`config.mk`:
```
export PLATFORM = ihp-sg13g2
export DESIGN_NAME = uart_word_tx_flat
export DESIGN_NICKNAME = d
export VERILOG_FILES = /design/src/rtl/uart_word_tx_if.sv /design/src/rtl/uart_word_tx.sv /design/src/flat_wrapper.sv
export SDC_FILE = /design/constraint.sdc
export NUM_CORES = 1
export LEC_CHECK = 0
export ABC_AREA = 1
export BUFFER_PORTS_ARGS = -buffer_cell sg13g2_buf_2
export CORE_MARGIN = 20
export CORE_UTILIZATION = 55
export DETAILED_ROUTE_END_ITERATION = 8
export PLACE_DENSITY = 0.8
export SLEW_MARGIN = 20
export SYNTH_ARGS = -nofsm -noshare
export SYNTH_HDL_FRONTEND = slang
export SYNTH_SLANG_ARGS = --single-unit
export TNS_END_PERCENT = 100
```
`constraint.sdc`:
```
create_clock -name clk -period 2.3 [get_ports clk]
set_clock_uncertainty 0.15 [all_clocks]
set_input_delay 0.345 -clock clk [delete_from_list [all_inputs] [get_ports clk]]
set_output_delay 0.345 -clock clk [all_outputs]
set_load 0.1 [all_outputs]
```
`src/rtl/uart_word_tx_if.sv`:
```
// uart_word_tx_if: word handshake into the uart_word_tx framer.
// The producer drives word_in/word_valid; the framer returns word_ready.
interface uart_word_tx_if #(
  parameter int unsigned WORD_BYTES = 4
);
  logic [8*WORD_BYTES-1:0] word_in;
  logic                    word_valid;
  logic                    word_ready;

  modport master (
    output word_in,
    output word_valid,
    input  word_ready
  );

  modport slave (
    input  word_in,
    input  word_valid,
    output word_ready
  );
endinterface

```
`src/rtl/uart_word_tx.sv`:
```
// uart_word_tx: sends HEADER then a word MSB-first as bytes to a uart.
// Define UART_WORD_TX_CHECKSUM_EN to append an XOR-of-payload byte.
module uart_word_tx #(
  parameter int unsigned WORD_BYTES  = 4,
  parameter logic [7:0]  HEADER      = 8'hA5,
  parameter int unsigned ACK_TIMEOUT = 16
) (
  input  logic          clk,
  input  logic          rst,
  uart_word_tx_if.slave word_if,
  input  logic          tx_busy,
  output logic          start_transmit,
  output logic [7:0]    data_to_send,
  output logic          busy,
  output logic          err
);
  localparam int unsigned W  = 8 * WORD_BYTES;
  localparam int unsigned TW = $clog2(ACK_TIMEOUT + 1);
  localparam logic [TW-1:0] TMO = TW'(ACK_TIMEOUT);
`ifdef UART_WORD_TX_CHECKSUM_EN
  localparam logic [3:0] PAY_LAST = 4'(WORD_BYTES);
  localparam logic [3:0] LAST     = 4'(WORD_BYTES + 1);
`else
  localparam logic [3:0] LAST     = 4'(WORD_BYTES);
`endif

  typedef enum logic [2:0] {
    IDLE,
    SEND,
    WAIT_HI,
    WAIT_LO,
    NEXT
  } state_t;

  state_t        state_q, state_d;
  logic [3:0]    idx_q, idx_d;
  logic [W-1:0]  sreg_q, sreg_d;
  logic [7:0]    data_q, data_d;
  logic          start_q, start_d;
  logic [TW-1:0] tmo_q, tmo_d;
  logic          err_q, err_d;
`ifdef UART_WORD_TX_CHECKSUM_EN
  logic [7:0]    csum_q, csum_d;
`endif

  assign start_transmit     = start_q;
  assign data_to_send       = data_q;
  assign err                = err_q;
  assign busy               = (state_q != IDLE);
  assign word_if.word_ready = (state_q == IDLE) && !rst;

  always_ff @(posedge clk) begin
    if (rst) begin
      state_q <= IDLE;
      idx_q   <= '0;
      sreg_q  <= '0;
      data_q  <= '0;
      start_q <= 1'b0;
      tmo_q   <= '0;
      err_q   <= 1'b0;
`ifdef UART_WORD_TX_CHECKSUM_EN
      csum_q  <= '0;
`endif
    end else begin
      state_q <= state_d;
      idx_q   <= idx_d;
      sreg_q  <= sreg_d;
      data_q  <= data_d;
      start_q <= start_d;
      tmo_q   <= tmo_d;
      err_q   <= err_d;
`ifdef UART_WORD_TX_CHECKSUM_EN
      csum_q  <= csum_d;
`endif
    end
  end

  always_comb begin
    state_d = state_q;
    idx_d   = idx_q;
    sreg_d  = sreg_q;
    data_d  = data_q;
    start_d = 1'b0;
    tmo_d   = tmo_q;
    err_d   = err_q;
`ifdef UART_WORD_TX_CHECKSUM_EN
    csum_d  = csum_q;
`endif
    unique case (state_q)
      IDLE: begin
        if (word_if.word_valid) begin
          sreg_d  = word_if.word_in;
          idx_d   = '0;
          data_d  = HEADER;
          start_d = 1'b1;
          state_d = SEND;
`ifdef UART_WORD_TX_CHECKSUM_EN
          csum_d  = '0;
`endif
        end
      end
      SEND: begin
        tmo_d   = '0;
        state_d = WAIT_HI;
      end
      WAIT_HI: begin
        // err flags as the count hits the limit; leave one cycle later
        if (tx_busy) begin
          state_d = WAIT_LO;
        end else if (tmo_q == TMO) begin
          state_d = NEXT;
        end else begin
          tmo_d = tmo_q + TW'(1);
          if (tmo_d == TMO) err_d = 1'b1;
        end
      end
      WAIT_LO: begin
        if (!tx_busy) state_d = NEXT;
      end
      NEXT: begin
        if (idx_q == LAST) begin
          state_d = IDLE;
        end else begin
          idx_d   = idx_q + 4'd1;
          start_d = 1'b1;
          state_d = SEND;
`ifdef UART_WORD_TX_CHECKSUM_EN
          if (idx_q == PAY_LAST) begin
            data_d = csum_q;
          end else begin
            data_d = sreg_q[W-1 -: 8];
            sreg_d = sreg_q << 8;
            csum_d = csum_q ^ sreg_q[W-1 -: 8];
          end
`else
          data_d = sreg_q[W-1 -: 8];
          sreg_d = sreg_q << 8;
`endif
        end
      end
      default: state_d = IDLE;
    endcase
  end
endmodule
```
`src/flat_wrapper.sv`:
```
// flat-port wrapper written by rule: the top's interface ports become plain ports
module uart_word_tx_flat 
#(
  parameter int unsigned WORD_BYTES  = 4,
  parameter logic [7:0]  HEADER      = 8'hA5,
  parameter int unsigned ACK_TIMEOUT = 16
)
  (clk, rst, tx_busy, start_transmit, data_to_send, busy, err, word_if_word_in, word_if_word_valid, word_if_word_ready);
  uart_word_tx_if #(.WORD_BYTES(WORD_BYTES)) word_if_i ();
  input  logic clk;
  input  logic rst;
  input  logic tx_busy;
  output logic start_transmit;
  output logic [7:0] data_to_send;
  output logic busy;
  output logic err;
  input wire logic [$bits(word_if_i.word_in)-1:0] word_if_word_in;
  input wire logic [$bits(word_if_i.word_valid)-1:0] word_if_word_valid;
  output wire logic [$bits(word_if_i.word_ready)-1:0] word_if_word_ready;
  assign word_if_i.word_in = word_if_word_in;
  assign word_if_i.word_valid = word_if_word_valid;
  assign word_if_word_ready = word_if_i.word_ready;
  uart_word_tx #(.WORD_BYTES(WORD_BYTES), .HEADER(HEADER), .ACK_TIMEOUT(ACK_TIMEOUT)) u_core (.clk(clk), .rst(rst), .word_if(word_if_i), .tx_busy(tx_busy), .start_transmit(start_transmit), .data_to_send(data_to_send), .busy(busy), .err(err));
endmodule
```
# Word-level counts from Yosys, hierarchy flattened
# Index checks and enable logic that the tools add are counted.
# op_classes
bitwise_logic,2
add_sub_neg,2
n_reduce_logical,10
muxes,21
eq_ne,13
# ops
operator,n
$mux W32,2
$pmux W32 S2,1
$mux W8,2
$pmux W8 S2,1
$pmux W3 S5,1
$mux W3,4
$eq A5 B5 Y1 const B,2
$mux W5,2
$ne A2 B2 Y1 const B,5
$pmux W5 S2,1
$reduce_and A3 Y1,3
$mux W4,2
$pmux W4 S2,1
$eq A3 B2 Y1 const B,2
$add A5 B1 Y5 const B,1
$add A4 B1 Y4 const B,1
$eq A4 B3 Y1 const B,1
$reduce_and A4 Y1,1
$reduce_bool A2 Y1,2
$eq A3 B1 Y1 const B,1
$eq A3 B3 Y1 const B,1
$logic_not A3 Y1,1
$mux W1,3
$ne A3 B2 Y1 const B,1
5 further kinds,6
# word_totals
regBits,54
out_inout_bits,12
inputBits,36

# Logic depth before layout (Yosys ltp)
# Gate-level depths: netlist of the first run.
# logic_depth
ltp_word,4
mapped_depth,10

# Worst setup path after synthesis of the first run
# Ideal clock, no wire load.
# synth_path
path_kind,flip-flop to output port
start,register u_core.state_q[0]
end,output port word_if_word_ready
path_slack_ns,0.081
path_buffers,1
path_stages_with_launch,5
t_arrival_ns,1.724
required_ns,1.805
path_cell_list,dfrbpq_1 -> buf_4 -> nor2_1 -> nand2_1 -> nor2_1
# synth_between
elab_chain_cells,2
# synth_lines
item,line_no,text
from (decl),uart_word_tx.sv:35,"state_t state_q, state_d;"
from (signal assigned),uart_word_tx.sv:65,state_q <= state_d;
$logic_not A3 Y1,uart_word_tx.sv:50,assign word_if.word_ready = (state_q == IDLE) && !rst;
$logic_and A1 B1 Y1,uart_word_tx.sv:50,
to (decl),flat_wrapper.sv:19,output wire logic [$bits(word_if_i.word_ready)-1:0] word_if_word_ready;
# Every way passes these cells.

# Worst setup path in the final report of the first run
# layout_path
start,register u_core.state_q[2]
end,register u_core.sreg_q[11]
# layout_between
elab_chain_cells,3
elab_cells_between_ends,7
# layout_lines
item,line_no,text
$eq A3 B3 Y1 or $logic_not A3 Y1 (tied branches),uart_word_tx.sv:89,unique case (state_q)
$ne A2 B2 Y1 (no source line) or $reduce_bool A2 Y1 (tied branches),n/a,
$reduce_and A3 Y1 (no source line),n/a,
to (signal assigned),uart_word_tx.sv:67,sreg_q <= sreg_d;
to (decl),uart_word_tx.sv:37,"logic [W-1:0] sreg_q, sreg_d;"
# Parallel ways exist; a longest one is shown, timed or not.
# A chain may end at the register's enable or synchronous reset.

==> run summary, run 1 <==
The flow ran to the end, and the final reports show no timing, DRC or antenna violations. The later-pin clock latency in the skew report came out at 0.23 ns. The worst path uses 74.3% of the clock period. At the end of routability-driven placement, the weighted congestion stood at between 0.5 and 0.6.

In this run the worst hold path is classified as primary input to register. The routed via count divided by cell count is roughly 5.5. Setup total negative slack on the finished layout was measured at 0 ns. The fill cell total of the finished layout is between 400 and 500. For this design, the CTS-stage hold fixing added 0 buffers.

The final count of negative-setup-slack endpoints is 0. The setup check on the worst reg-to-reg path leaves a slack of 0.59 ns. For this design the ratio of total power to cell area is about 460 nW/um^2. The starting density of the core came out at about 60%.

The post-CTS clock slew at the launch and capture registers of the worst setup and hold paths came out at 0.05 ns. The number of cells on the worst reg-to-reg path came out at 9. The CTS tree is done. Setup repair after global routing left no endpoint under its margin.

The worst slew slack as a fraction of its limit came out at between 80% and 90%. The number of antenna diodes in the final layout is 0. The final period demand of the worst path came out at around 1.7 ns. The standby leakage power came out at just under 0.2 uW. The average cell area after synthesis came out at 15.5 um^2. The instance count along the most critical hold path came out at 2. The launch point of the worst hold path is rst. The number of design rule violations left after detail routing came out at 0.

The number of antenna violations at the first check in global routing is 0. Across the run, the number of max-cap violations was 0. After the last flow step, the layout net total stands at slightly below 500. The total of buffers placed on input and output ports came out at 47. The final hold violation count is 0. The maximum level of the CTS H-tree is 3. The root buffer cell chosen for the clock tree is sg13g2_buf_4.

The worst setup path is launched from a register. In this run the count of I/O pins placed on the die edge is 48. The worst hold path terminates at u_core.idx_q[3].

The wire length of the first global-routing pass is between 10000 and 15000 um. The worst setup path is captured at a register. The worst ir drop on vdd is 3.11 mV. At the worst endpoint, the arrival time is between 1.5 and 2 ns. The number of clock sinks came out at 54.

The die height came out at between 100 and 150 um. After detailed routing, the average wire length per cell comes to between 20 and 25 um. Leaving out fill and tap cells, the most frequent cell in the layout is sg13g2_a21oi_1. The CTS buffer count is 9. The number of instances in the synthesized netlist came out at roughly 330. The required time reported for the critical path endpoint is around 2.3 ns. The post-route cell area came out at 5960 um^2.

The floorplan has 24 rows. Entering global routing, the biggest net connects 9 pins. The end of the worst register-to-register path is u_core.sreg_q[11].

The placed wire-length estimate after detailed placement came out at 7440 um. The max-slew violation count came out at 0. In the layout the commonest cells are sg13g2_a21oi_1, sg13g2_dfrbpq_1, sg13g2_tiehi. The actual slew at the worst max-slew pin came out at ~0.26 ns. The global-route usage over all layers came out at under 10%. The number of tapcells is 0.

The number of max-fanout violations in the final report came to 0. The setup slack after placement is between 0.6 and 0.7 ns. The total of cells resized after clock tree synthesis is 0. The wire length reported by the detailed router came out at 9340 um.

The number of global-route vias before repair is 2473. The fraction of layout instances using a drive strength above 1 is 13.5%. The first TritonRoute pass finished after 4 iterations. The detailed router's first-iteration violation count came out at 143.

The die extent in x came out at roughly 140 um. The final global-route overflow total is 0. The die area is 18500 um^2. The setup path with the least slack is of type register to register. Static timing analysis puts the maximum clock frequency at 585 MHz. The clock passes through at most 2 buffers. In this run the remaining antenna-violating nets after routing total 0.

After layout, the worst setup slack is a little under 0.6 ns. For this run, the number of Yosys warnings is 1. The floorplan step defined a core boundary enclosing between 8000 and 9000 um^2. The number of post-CTS setup repair buffers is 0. The layout overhead on the synthesized area came out at 17.7%. The share of synthesized area occupied by flip-flops and latches came out at between 50 and 60%. The summed instance area of the synthesized netlist came out at slightly above 5000 um^2. The flop and latch count out of synthesis is 54. The netlist uses 20 different library cells. The peak fanout along the critical path is 8.

The startpoint identified for the worst register-to-register timing path is u_core.state_q[2]. The total placed instance area came out at 5820 um^2. The total via count in the routed design came out at 2435.
per-layer routing:
| metal | global-route usage (%) | routed length (um) |
|---|---|---|
| Metal5 | 0 | 0 |
| Metal4 | 0 | 158 |
| Metal3 | 11.4 | 4130 |
| Metal2 | 17.6 | 5050 |
stage by stage:
stage          hold WS [ns]  power [uW]  cells  util [%]
3_5_place_dp          0.143        2410    435      67.1
6_report              0.108        2750    446      68.8
5_1_grt              0.0971        2870    446      68.8
4_1_cts              0.0995        2750    446      68.8
2_1_floorplan         0.122        2310    379         -
3_3_place_gp          0.135        2380    435      67.1
area by class of cell:
type,count,area [um^2],share of cell area (%)
inverter,12,70.8,1.19
sequential,54,2650,44.4
tie,54,392,6.58
clock buffer,9,131,2.19
multi-input combinational,236,2050,34.4
timing repair buffer,79,660,11.1
clock inverter,2,10.9,0.183
state kept, by name (all words and copies together), names as in the netlist:
name	flops
u_core.sreg_q	32
u_core.state_q	3
u_core.data_to_send	8
u_core.err	1
u_core.idx_q	4
u_core.start_transmit	1
u_core.tmo_q	5
critical path: stages (launching register included):
cell             delay [ns]
sg13g2_dfrbpq_1        0.21
sg13g2_inv_1           0.10
sg13g2_nor3_2          0.19
sg13g2_nand2_1         0.12
sg13g2_nand2_1         0.12
sg13g2_buf_2           0.17
sg13g2_buf_1           0.19
sg13g2_buf_1           0.18
sg13g2_o21ai_1         0.08
sg13g2_a21oi_1         0.07
cells in the mapped netlist:
library cell / n / area share, %
sg13g2_inv_4: 1 / 0.21
sg13g2_nand3b_1: 3 / 0.75
sg13g2_nand2_2: 1 / 0.21
sg13g2_nor3_1: 3 / 0.54
sg13g2_nor2b_1: 28 / 5.0
sg13g2_o21ai_1: 30 / 5.4
sg13g2_buf_8: 6 / 2.8
sg13g2_a21oi_1: 77 / 14
sg13g2_buf_4: 2 / 0.57
sg13g2_nand2b_1: 3 / 0.54
sg13g2_nand3_1: 24 / 4.3
sg13g2_xnor2_1: 1 / 0.29
sg13g2_buf_1: 8 / 1.1
sg13g2_nor2_1: 24 / 3.4
sg13g2_tiehi: 1 / 0.14
sg13g2_nor3_2: 1 / 0.32
sg13g2_dfrbpq_1: 54 / 52
sg13g2_inv_1: 11 / 1.2
sg13g2_nand2_1: 41 / 5.9
sg13g2_buf_2: 7 / 1.3
kinds of logic after synthesis:
family | after synthesis | synth area share [%]
compound gates | 107 | 19.2
xor+xnor | 1 | 0.287
buf+inv | 35 | 7.17
flops | 54 | 52.2
other cells | 1 | 0.143
simple gates | 128 | 21.0
power breakdown:
group	internal (uW)	switching, uW
sequential	1570	90.0
clock	147	199
combinational	220	522
total	1940	811
worst max-delay path by stage:
| stage | from | to | slack (ns) | cells after the start |
|---|---|---|---|---|
| finish | u_core.state_q[2] | u_core.sreg_q[11] | 0.59 | 9 |
| global route | u_core.state_q[2] | u_core.sreg_q[17] | 0.41 | 9 |
| CTS | u_core.state_q[2] | u_core.sreg_q[1] | 0.60 | 9 |
| detailed placement | u_core.state_q[2] | u_core.sreg_q[11] | 0.62 | 9 |
| global placement | u_core.state_q[2] | u_core.sreg_q[3] | 0.72 | 9 |
| floorplan | u_core.state_q[0] | word_if_word_ready | 0.08 | 4 |
Power figures use the tool's default switching activity.
==> inputs of run 2 (changes only) <==
==> constraint.sdc (replaced) <==
create_clock -name clk -period 1.7 [get_ports clk]
set_clock_uncertainty 0.15 [all_clocks]
set_input_delay 0.255 -clock clk [delete_from_list [all_inputs] [get_ports clk]]
set_output_delay 0.255 -clock clk [all_outputs]
set_load 0.1 [all_outputs]
==> run summary, run 2 (synthesis results as in run 1) <==
TritonCTS built the clock tree. The setup path with the least slack is of type primary input to output pin. The detailed router's first-iteration violation count is 134 (-6.3%). The critical path capture point type is an output pin. The starting density of the core came out at 58.4% (unchanged). The first-pass iteration count of the detailed router is 4 (unchanged). The worst ir drop on vdd came to 5.14 mV (+65%).

Setup repair after global routing left no endpoint under its margin. The max-slew violation count is 0 (unchanged). The slowest stage of the critical path is the sg13g2_dlygate4sd3_1 cell. The instance count along the most critical hold path was 3 (+1). The number of buffer and inverter stages on the critical path came out at 4 (unchanged). The routed wirelength normalized by instance count is 20.0 um (-4.5%). The total of buffers placed on input and output ports came out at 47 (unchanged). The sum of negative setup slack came out at 0 ns (unchanged). The ratio of total power to cell area is 620 nW/um^2 (+35%).

The number of cells on the worst reg-to-reg path is 8 (-1). The final hold violation count came out at 0 (unchanged). The path type of the worst min-delay path is primary input to register. Leaving out fill and tap cells, the most frequent cells in the layout are sg13g2_a21oi_1, sg13g2_dfrbpq_1, sg13g2_tiehi. The CTS buffer count was 9 (unchanged). Among cell families on the critical path, the largest total delay comes from buffers and inverters. The worst slew slack as a fraction of its limit came to 90.9% (+1.2 points). The final weighted congestion in routability-driven placement is 0.514 (-0.66%). The number of routed nets with antenna violations is 0 (unchanged). The placeable core region came out at 8670 um^2 (unchanged). The number of clock sinks is 54 (unchanged). The critical path data arrival time is 1.16 ns (-0.51 ns). The post-CTS clock slew at the launch and capture registers of the worst setup and hold paths came out at 0.05 ns (about the same). The maximum level of the CTS H-tree came out at 3 (unchanged). The actual slew at the worst max-slew pin came to 0.229 ns (-0.0307 ns).

The number of hold buffers added after CTS is 1 (+1). The fraction of layout instances using a drive strength above 1 came to 14.6% (+1.2 points). The number of maximum-capacitance constraint violations came out at 0 (unchanged). The delay contributed by the slowest stage of the critical path is 0.37 ns (+0.16 ns). The wire length reported by the detailed router is 9020 um (-3.4%). The required time reported for the critical path endpoint was 1.29 ns (-0.97 ns). The share of the cycle needed by the critical path after routing is between 90% and 100%.

The launching point of the worst reg2reg path is u_core.state_q[2]. The final period demand of the worst path is around 1.6 ns. The setup slack of the most critical reg-to-reg path came to 0.20 ns (-0.39 ns). The endpoint identified for the worst register-to-register timing path is u_core.sreg_q[7]. The number of antenna violations at the first check in global routing came out at 0 (unchanged).

The most common cell after layout, fill and taps aside is sg13g2_a21oi_1. The cell row count is 24 (unchanged). For hold timing, the worst endpoint is u_core.sreg_q[3]. The flow ran to the end, and the final reports show no timing, DRC or antenna violations. The root buffer cell is sg13g2_buf_4. The critical path startpoint category is a primary input. The achievable clock frequency is 639 MHz. The total number of nets in the final design is 487 (+1.0%). The count of boundary I/O pins is 48 (unchanged).

The post-route cell area came out at 6020 um^2 (+1.0%). The buffer depth of the longest clock path is 2 (unchanged). The die extent in x was 136 um (unchanged).

The total via count in the routed design is 2417 (-0.74%). The flip-flop count of the largest register after layout was 32 (unchanged). The total placed instance area is 5860 um^2 (+0.75%). The number of global-route vias before repair is 2557 (+3.4%). The launch point of the worst hold path is word_if_word_in[3]. The standby leakage power came out at 0.190 uW (-2.3%).

The later-pin clock latency in the skew report is 0.23 ns (about the same). The number of max-fanout violations in the final report is 0 (unchanged). The die height is 136 um (unchanged). The final global-route overflow total came out at 0 (unchanged). The routed via count divided by cell count is 5.36 (-1.8%). The final antenna diode count is 0 (unchanged).

The total of cells resized after clock tree synthesis came out at 0 (unchanged). The wire length of the first global-routing pass came out at 14400 um (-1.0%). The number of post-CTS setup repair buffers is 0 (unchanged). The peak fanout along the critical path came out at 8 (unchanged).

The number of tapcells came out at 0 (unchanged). The placed wire-length estimate after detailed placement came out at 7240 um (-2.7%). The die area is 18500 um^2 (unchanged).

The layout overhead on the synthesized area is 18.8%. The number of design rule violations left after detail routing is 0 (unchanged). The final count of negative-setup-slack endpoints came out at 0 (unchanged). Traced cell by cell, the critical path runs through dlygate4sd3_1 -> buf_2 -> buf_1 -> nor2_2 -> buf_2. The global-route usage over all layers is 6.90% (-0.18 points). By instance count, the cell type seen most on the critical path is sg13g2_buf_2. Counting flops per register, the top entry is u_core.sreg_q. The maximum number of pins on one net before global-route repair is 9 (unchanged).
[run 2: cell count changes in the layout (fill, tap and decap cells not counted)]
cell                  before  now
sg13g2_nor2_2              0    1
sg13g2_dlygate4sd3_1       0    1
sg13g2_nor2_1             24   23
sg13g2_nand2_2             1    2
sg13g2_nand2_1            41   40
sg13g2_buf_2              48   52
[run 2: routing by layer]
layer / routed length [um] / GRT usage [%] / vias to the layer above
Metal1: - / - / 1338
Metal3: 3990 / 11.2 / 38
Metal2: 4840 / 17.1 / 1041
Metal4: 189 / 0 / 0
Metal5: 0 / 0 / -
[run 2: per-stage QoR]
step | setup slack, ns | utilization, % | total power (uW) | hold WS (ns) | std cells
detailed placement | 0.209 | 67.6 | 3290 | 0.139 | 439
global route | 0.0605 | 69.5 | 3910 | 0.0343 | 451
floorplan | 0.183 | - | 3130 | 0.122 | 379
CTS | 0.137 | 69.5 | 3750 | 0.0472 | 451
finish | 0.135 | 69.5 | 3730 | 0.0528 | 451
global placement | 0.250 | 67.6 | 3250 | 0.137 | 439
[run 2: tightest hold or removal path, delay by kind of cell]
kind                   cells  cell delay [ns]
AO/OA/AOI/OAI              1             0.05
buffers and inverters      1             0.06
AND/OR/NAND/NOR            1             0.04
[run 2: final cells by class]
type	count	area [um^2]
Sequential cell	54	2650
Clock inverter	2	10.9
Clock buffer	9	131
Timing Repair Buffer	84	713
Multi-Input combinational cell	236	2060
Tie cell	54	392
Inverter	12	70.8
Fill cell	440	2650
[run 2: power by group]
part,internal [uW],total (uW),switching [uW]
Clock,199,465,266
Combinational,319,1030,707
Sequential,2120,2240,119
Total,2640,3730,1090
[run 2: worst max path at each step]
stage                       from                  to  slack (ns)  cells past startpoint
5_1_grt        u_core.state_q[2]   u_core.sreg_q[12]        0.06                      8
3_5_place_dp   u_core.state_q[2]   u_core.sreg_q[12]        0.21                      8
2_1_floorplan  u_core.state_q[0]  word_if_word_ready        0.18                      4
4_1_cts                      rst  word_if_word_ready        0.14                      5
3_3_place_gp   u_core.state_q[2]   u_core.sreg_q[12]        0.25                      8
6_report                     rst  word_if_word_ready        0.13                      5
==> inputs of run 3 (changes only) <==
--- a/config.mk
+++ b/config.mk
@@ -11,6 +11,7 @@
 export CORE_UTILIZATION = 55
 export DETAILED_ROUTE_END_ITERATION = 8
 export PLACE_DENSITY = 0.8
+export REMOVE_ABC_BUFFERS = 1
 export SLEW_MARGIN = 20
 export SYNTH_ARGS = -nofsm -noshare
 export SYNTH_HDL_FRONTEND = slang
==> run summary, run 3 (synthesis results as in run 1) <==
The flow ran to the end, and the final reports show no timing, DRC or antenna violations. In this run the clock root is driven by a sg13g2_buf_4. The sum of negative setup slack was 0 ns (unchanged). The fraction of layout instances using a drive strength above 1 came out at 15.0% (+0.35 points). Counting stages on the worst path, the most repeated cell is sg13g2_nor2_1. The placed wire-length estimate after detailed placement came to 7060 um (-2.5%). The later-pin clock latency in the skew report is 0.23 ns (about the same). The final count of negative-setup-slack endpoints came out at 0 (unchanged).

The wire length on Metal3 came out at 3890 um (-2.7%). The total number of nets in the final design was 483 (-0.82%). TritonCTS built the clock tree. The flip-flop count of the largest register after layout is 32 (unchanged). The total instance count after detailed placement is 436 (-0.68%). The delay contributed by the slowest stage of the critical path is 0.23 ns (-0.14 ns). The setup slack after placement is 0.210 ns (+0.000960 ns). The share of the cycle needed by the critical path after routing came out at 91.7% (-0.41 points). STA classifies the critical path startpoint as a register. The detailed router's first-iteration violation count came out at 181 (+35%). The Metal2 routed wirelength after detailed routing is 4990 um (+3.1%).

The total of buffers placed on input and output ports is 47 (unchanged). The die area came out at 18500 um^2 (unchanged). The cell row count is 24 (unchanged).

The number of buffer and inverter stages on the critical path was 2 (-2). The worst slew slack as a fraction of its limit is 89.5% (-1.4 points). The actual slew at the worst max-slew pin was 0.264 ns (+0.0353 ns). The global-route usage over all layers is 7.08% (+0.18 points). The total via count in the routed design came out at 2394 (-0.95%).

The CTS buffer count came out at 9 (unchanged). The number of design rule violations left after detail routing is 0 (unchanged). The number of clock sinks is 54 (unchanged). The non-filler instance count after layout is 447 (-0.89%). The wire length of the first global-routing pass is 14700 um (+1.8%). The utilization after layout is 69.0% (-0.46 points). The worst ir drop on vdd came out at 6.90 mV (+34%). The maximum number of pins on one net before global-route repair came out at 9 (unchanged). The critical path in this run is classified as register to output pin. The routed via count divided by cell count came out at 5.36 (about the same). Relative to the synthesized area, the layout overhead comes to 18.1%. The max-slew violation count came out at 0 (unchanged). The largest individual stage delay along the critical path comes from the cell sg13g2_buf_2.

The fill cell total of the finished layout came out at 466 (+5.9%). The first-pass iteration count of the detailed router is 4 (unchanged). The number of tapcells came out at 0 (unchanged). The starting density of the core is 58.4% (unchanged). The total of cells resized after clock tree synthesis is 0 (unchanged). Among cell families on the critical path, the largest total delay comes from buffers and inverters. The die height is 136 um (unchanged). The worst hold-check slack came out at 0.0327 ns (-0.0201 ns). The final antenna diode count is 0 (unchanged). The number of antenna violations at the first check in global routing is 0 (unchanged). The buffer depth of the longest clock path is 2 (unchanged). The ratio of total power to cell area is 622 nW/um^2 (+0.29%). The die extent in x came out at 136 um (unchanged). The detailed-routed wire length on Metal4 was 131 um (-31%). The maximum level of the CTS H-tree is 3 (unchanged). The post-CTS clock slew at the launch and capture registers of the worst setup and hold paths came to 0.05 ns (about the same). The final global-route overflow total is 0 (unchanged). Leaving out fill and tap cells, the most frequent cell in the layout is sg13g2_a21oi_1. The placeable core region is 8670 um^2 (unchanged). The number of max-fanout violations in the final report was 0 (unchanged).

The min-delay analysis places its worst path in the category primary input to register. The number of routed nets with antenna violations came out at 0 (unchanged). The final hold violation count came to 0 (unchanged). The number of global-route vias before repair is 2511 (-1.8%). Setup repair after global routing left no endpoint under its margin. The number of post-CTS setup repair buffers is 0 (unchanged). The required time reported for the critical path endpoint came to 1.29 ns (about the same).

The number of hold buffers added after CTS is 0 (-1). The final period demand of the worst path is 1.56 ns (-0.00691 ns). The library cells used most frequently in the layout, excluding fill and tap cells, are sg13g2_a21oi_1, sg13g2_buf_2, sg13g2_dfrbpq_1, sg13g2_tiehi, sg13g2_nand2_1.

The critical path data arrival time was 1.15 ns (about the same). The worst setup path is captured at an output pin. The wire length reported by the detailed router is 9010 um (-0.16%). The count of boundary I/O pins came to 48 (unchanged). The standby leakage power was 0.185 uW (-2.7%). The most flop-heavy register is u_core.sreg_q.

The final weighted congestion in routability-driven placement was 0.508 (-1.1%). The number of maximum-capacitance constraint violations is 0 (unchanged). The routed wirelength normalized by instance count is 20.1 um (+0.74%). The peak fanout along the critical path came out at 8 (unchanged). The worst path setup slack after routing is 0.141 ns (+0.00691 ns). Walking the worst path, the cells encountered are buf_1 -> nor2_1 -> nand2_1 -> nor2_1 -> buf_2. The achievable clock frequency was 642 MHz (+0.44%).
## run 3: cell types whose count changed in the layout (fill, tap and decap cells not counted)
cell                  delta
sg13g2_buf_1             -6
sg13g2_buf_2             +3
sg13g2_dlygate4sd3_1     -1
sg13g2_nand2_1           +1
sg13g2_nand2_2           -1
sg13g2_nor2_1            +1
sg13g2_nor2_2            -1
## run 3: metal layers
layer   track usage [%]  share of wire [%]
Metal5                0                  0
Metal4                0                1.5
Metal3             11.3                 43
Metal2             17.8                 55
## run 3: layout make-up
cell class / count / area (um^2) / area share (%)
tie: 54 / 392 / 6.56
sequential: 54 / 2650 / 44.2
multi-input combinational: 236 / 2050 / 34.3
clock buffer: 9 / 131 / 2.19
inverter: 12 / 70.8 / 1.18
clock inverter: 2 / 10.9 / 0.182
timing repair buffer: 80 / 680 / 11.4
## run 3: power breakdown
| part | internal, uW | switching, uW | total, uW |
|---|---|---|---|
| sequential | 2120 | 110 | 2230 |
| clock | 199 | 268 | 467 |
| combinational | 311 | 708 | 1020 |
## run 3: through the flow
step	power, uW	instance area, um^2
2_1_floorplan	2950	5160
3_3_place_gp	3230	5840
3_5_place_dp	3270	5840
4_1_cts	3740	5980
5_1_grt	3910	5980
6_report	3720	5980
## run 3: final timing paths
path | start | endpoint | slack (ns) | cells past startpoint
min reg2reg | u_core.idx_q[2] | u_core.idx_q[2] | 0.15 | 2
min | rst | u_core.tmo_q[2] | 0.03 | 2
max | u_core.state_q[0] | word_if_word_ready | 0.14 | 5
max reg2reg | u_core.state_q[2] | u_core.sreg_q[26] | 0.18 | 8
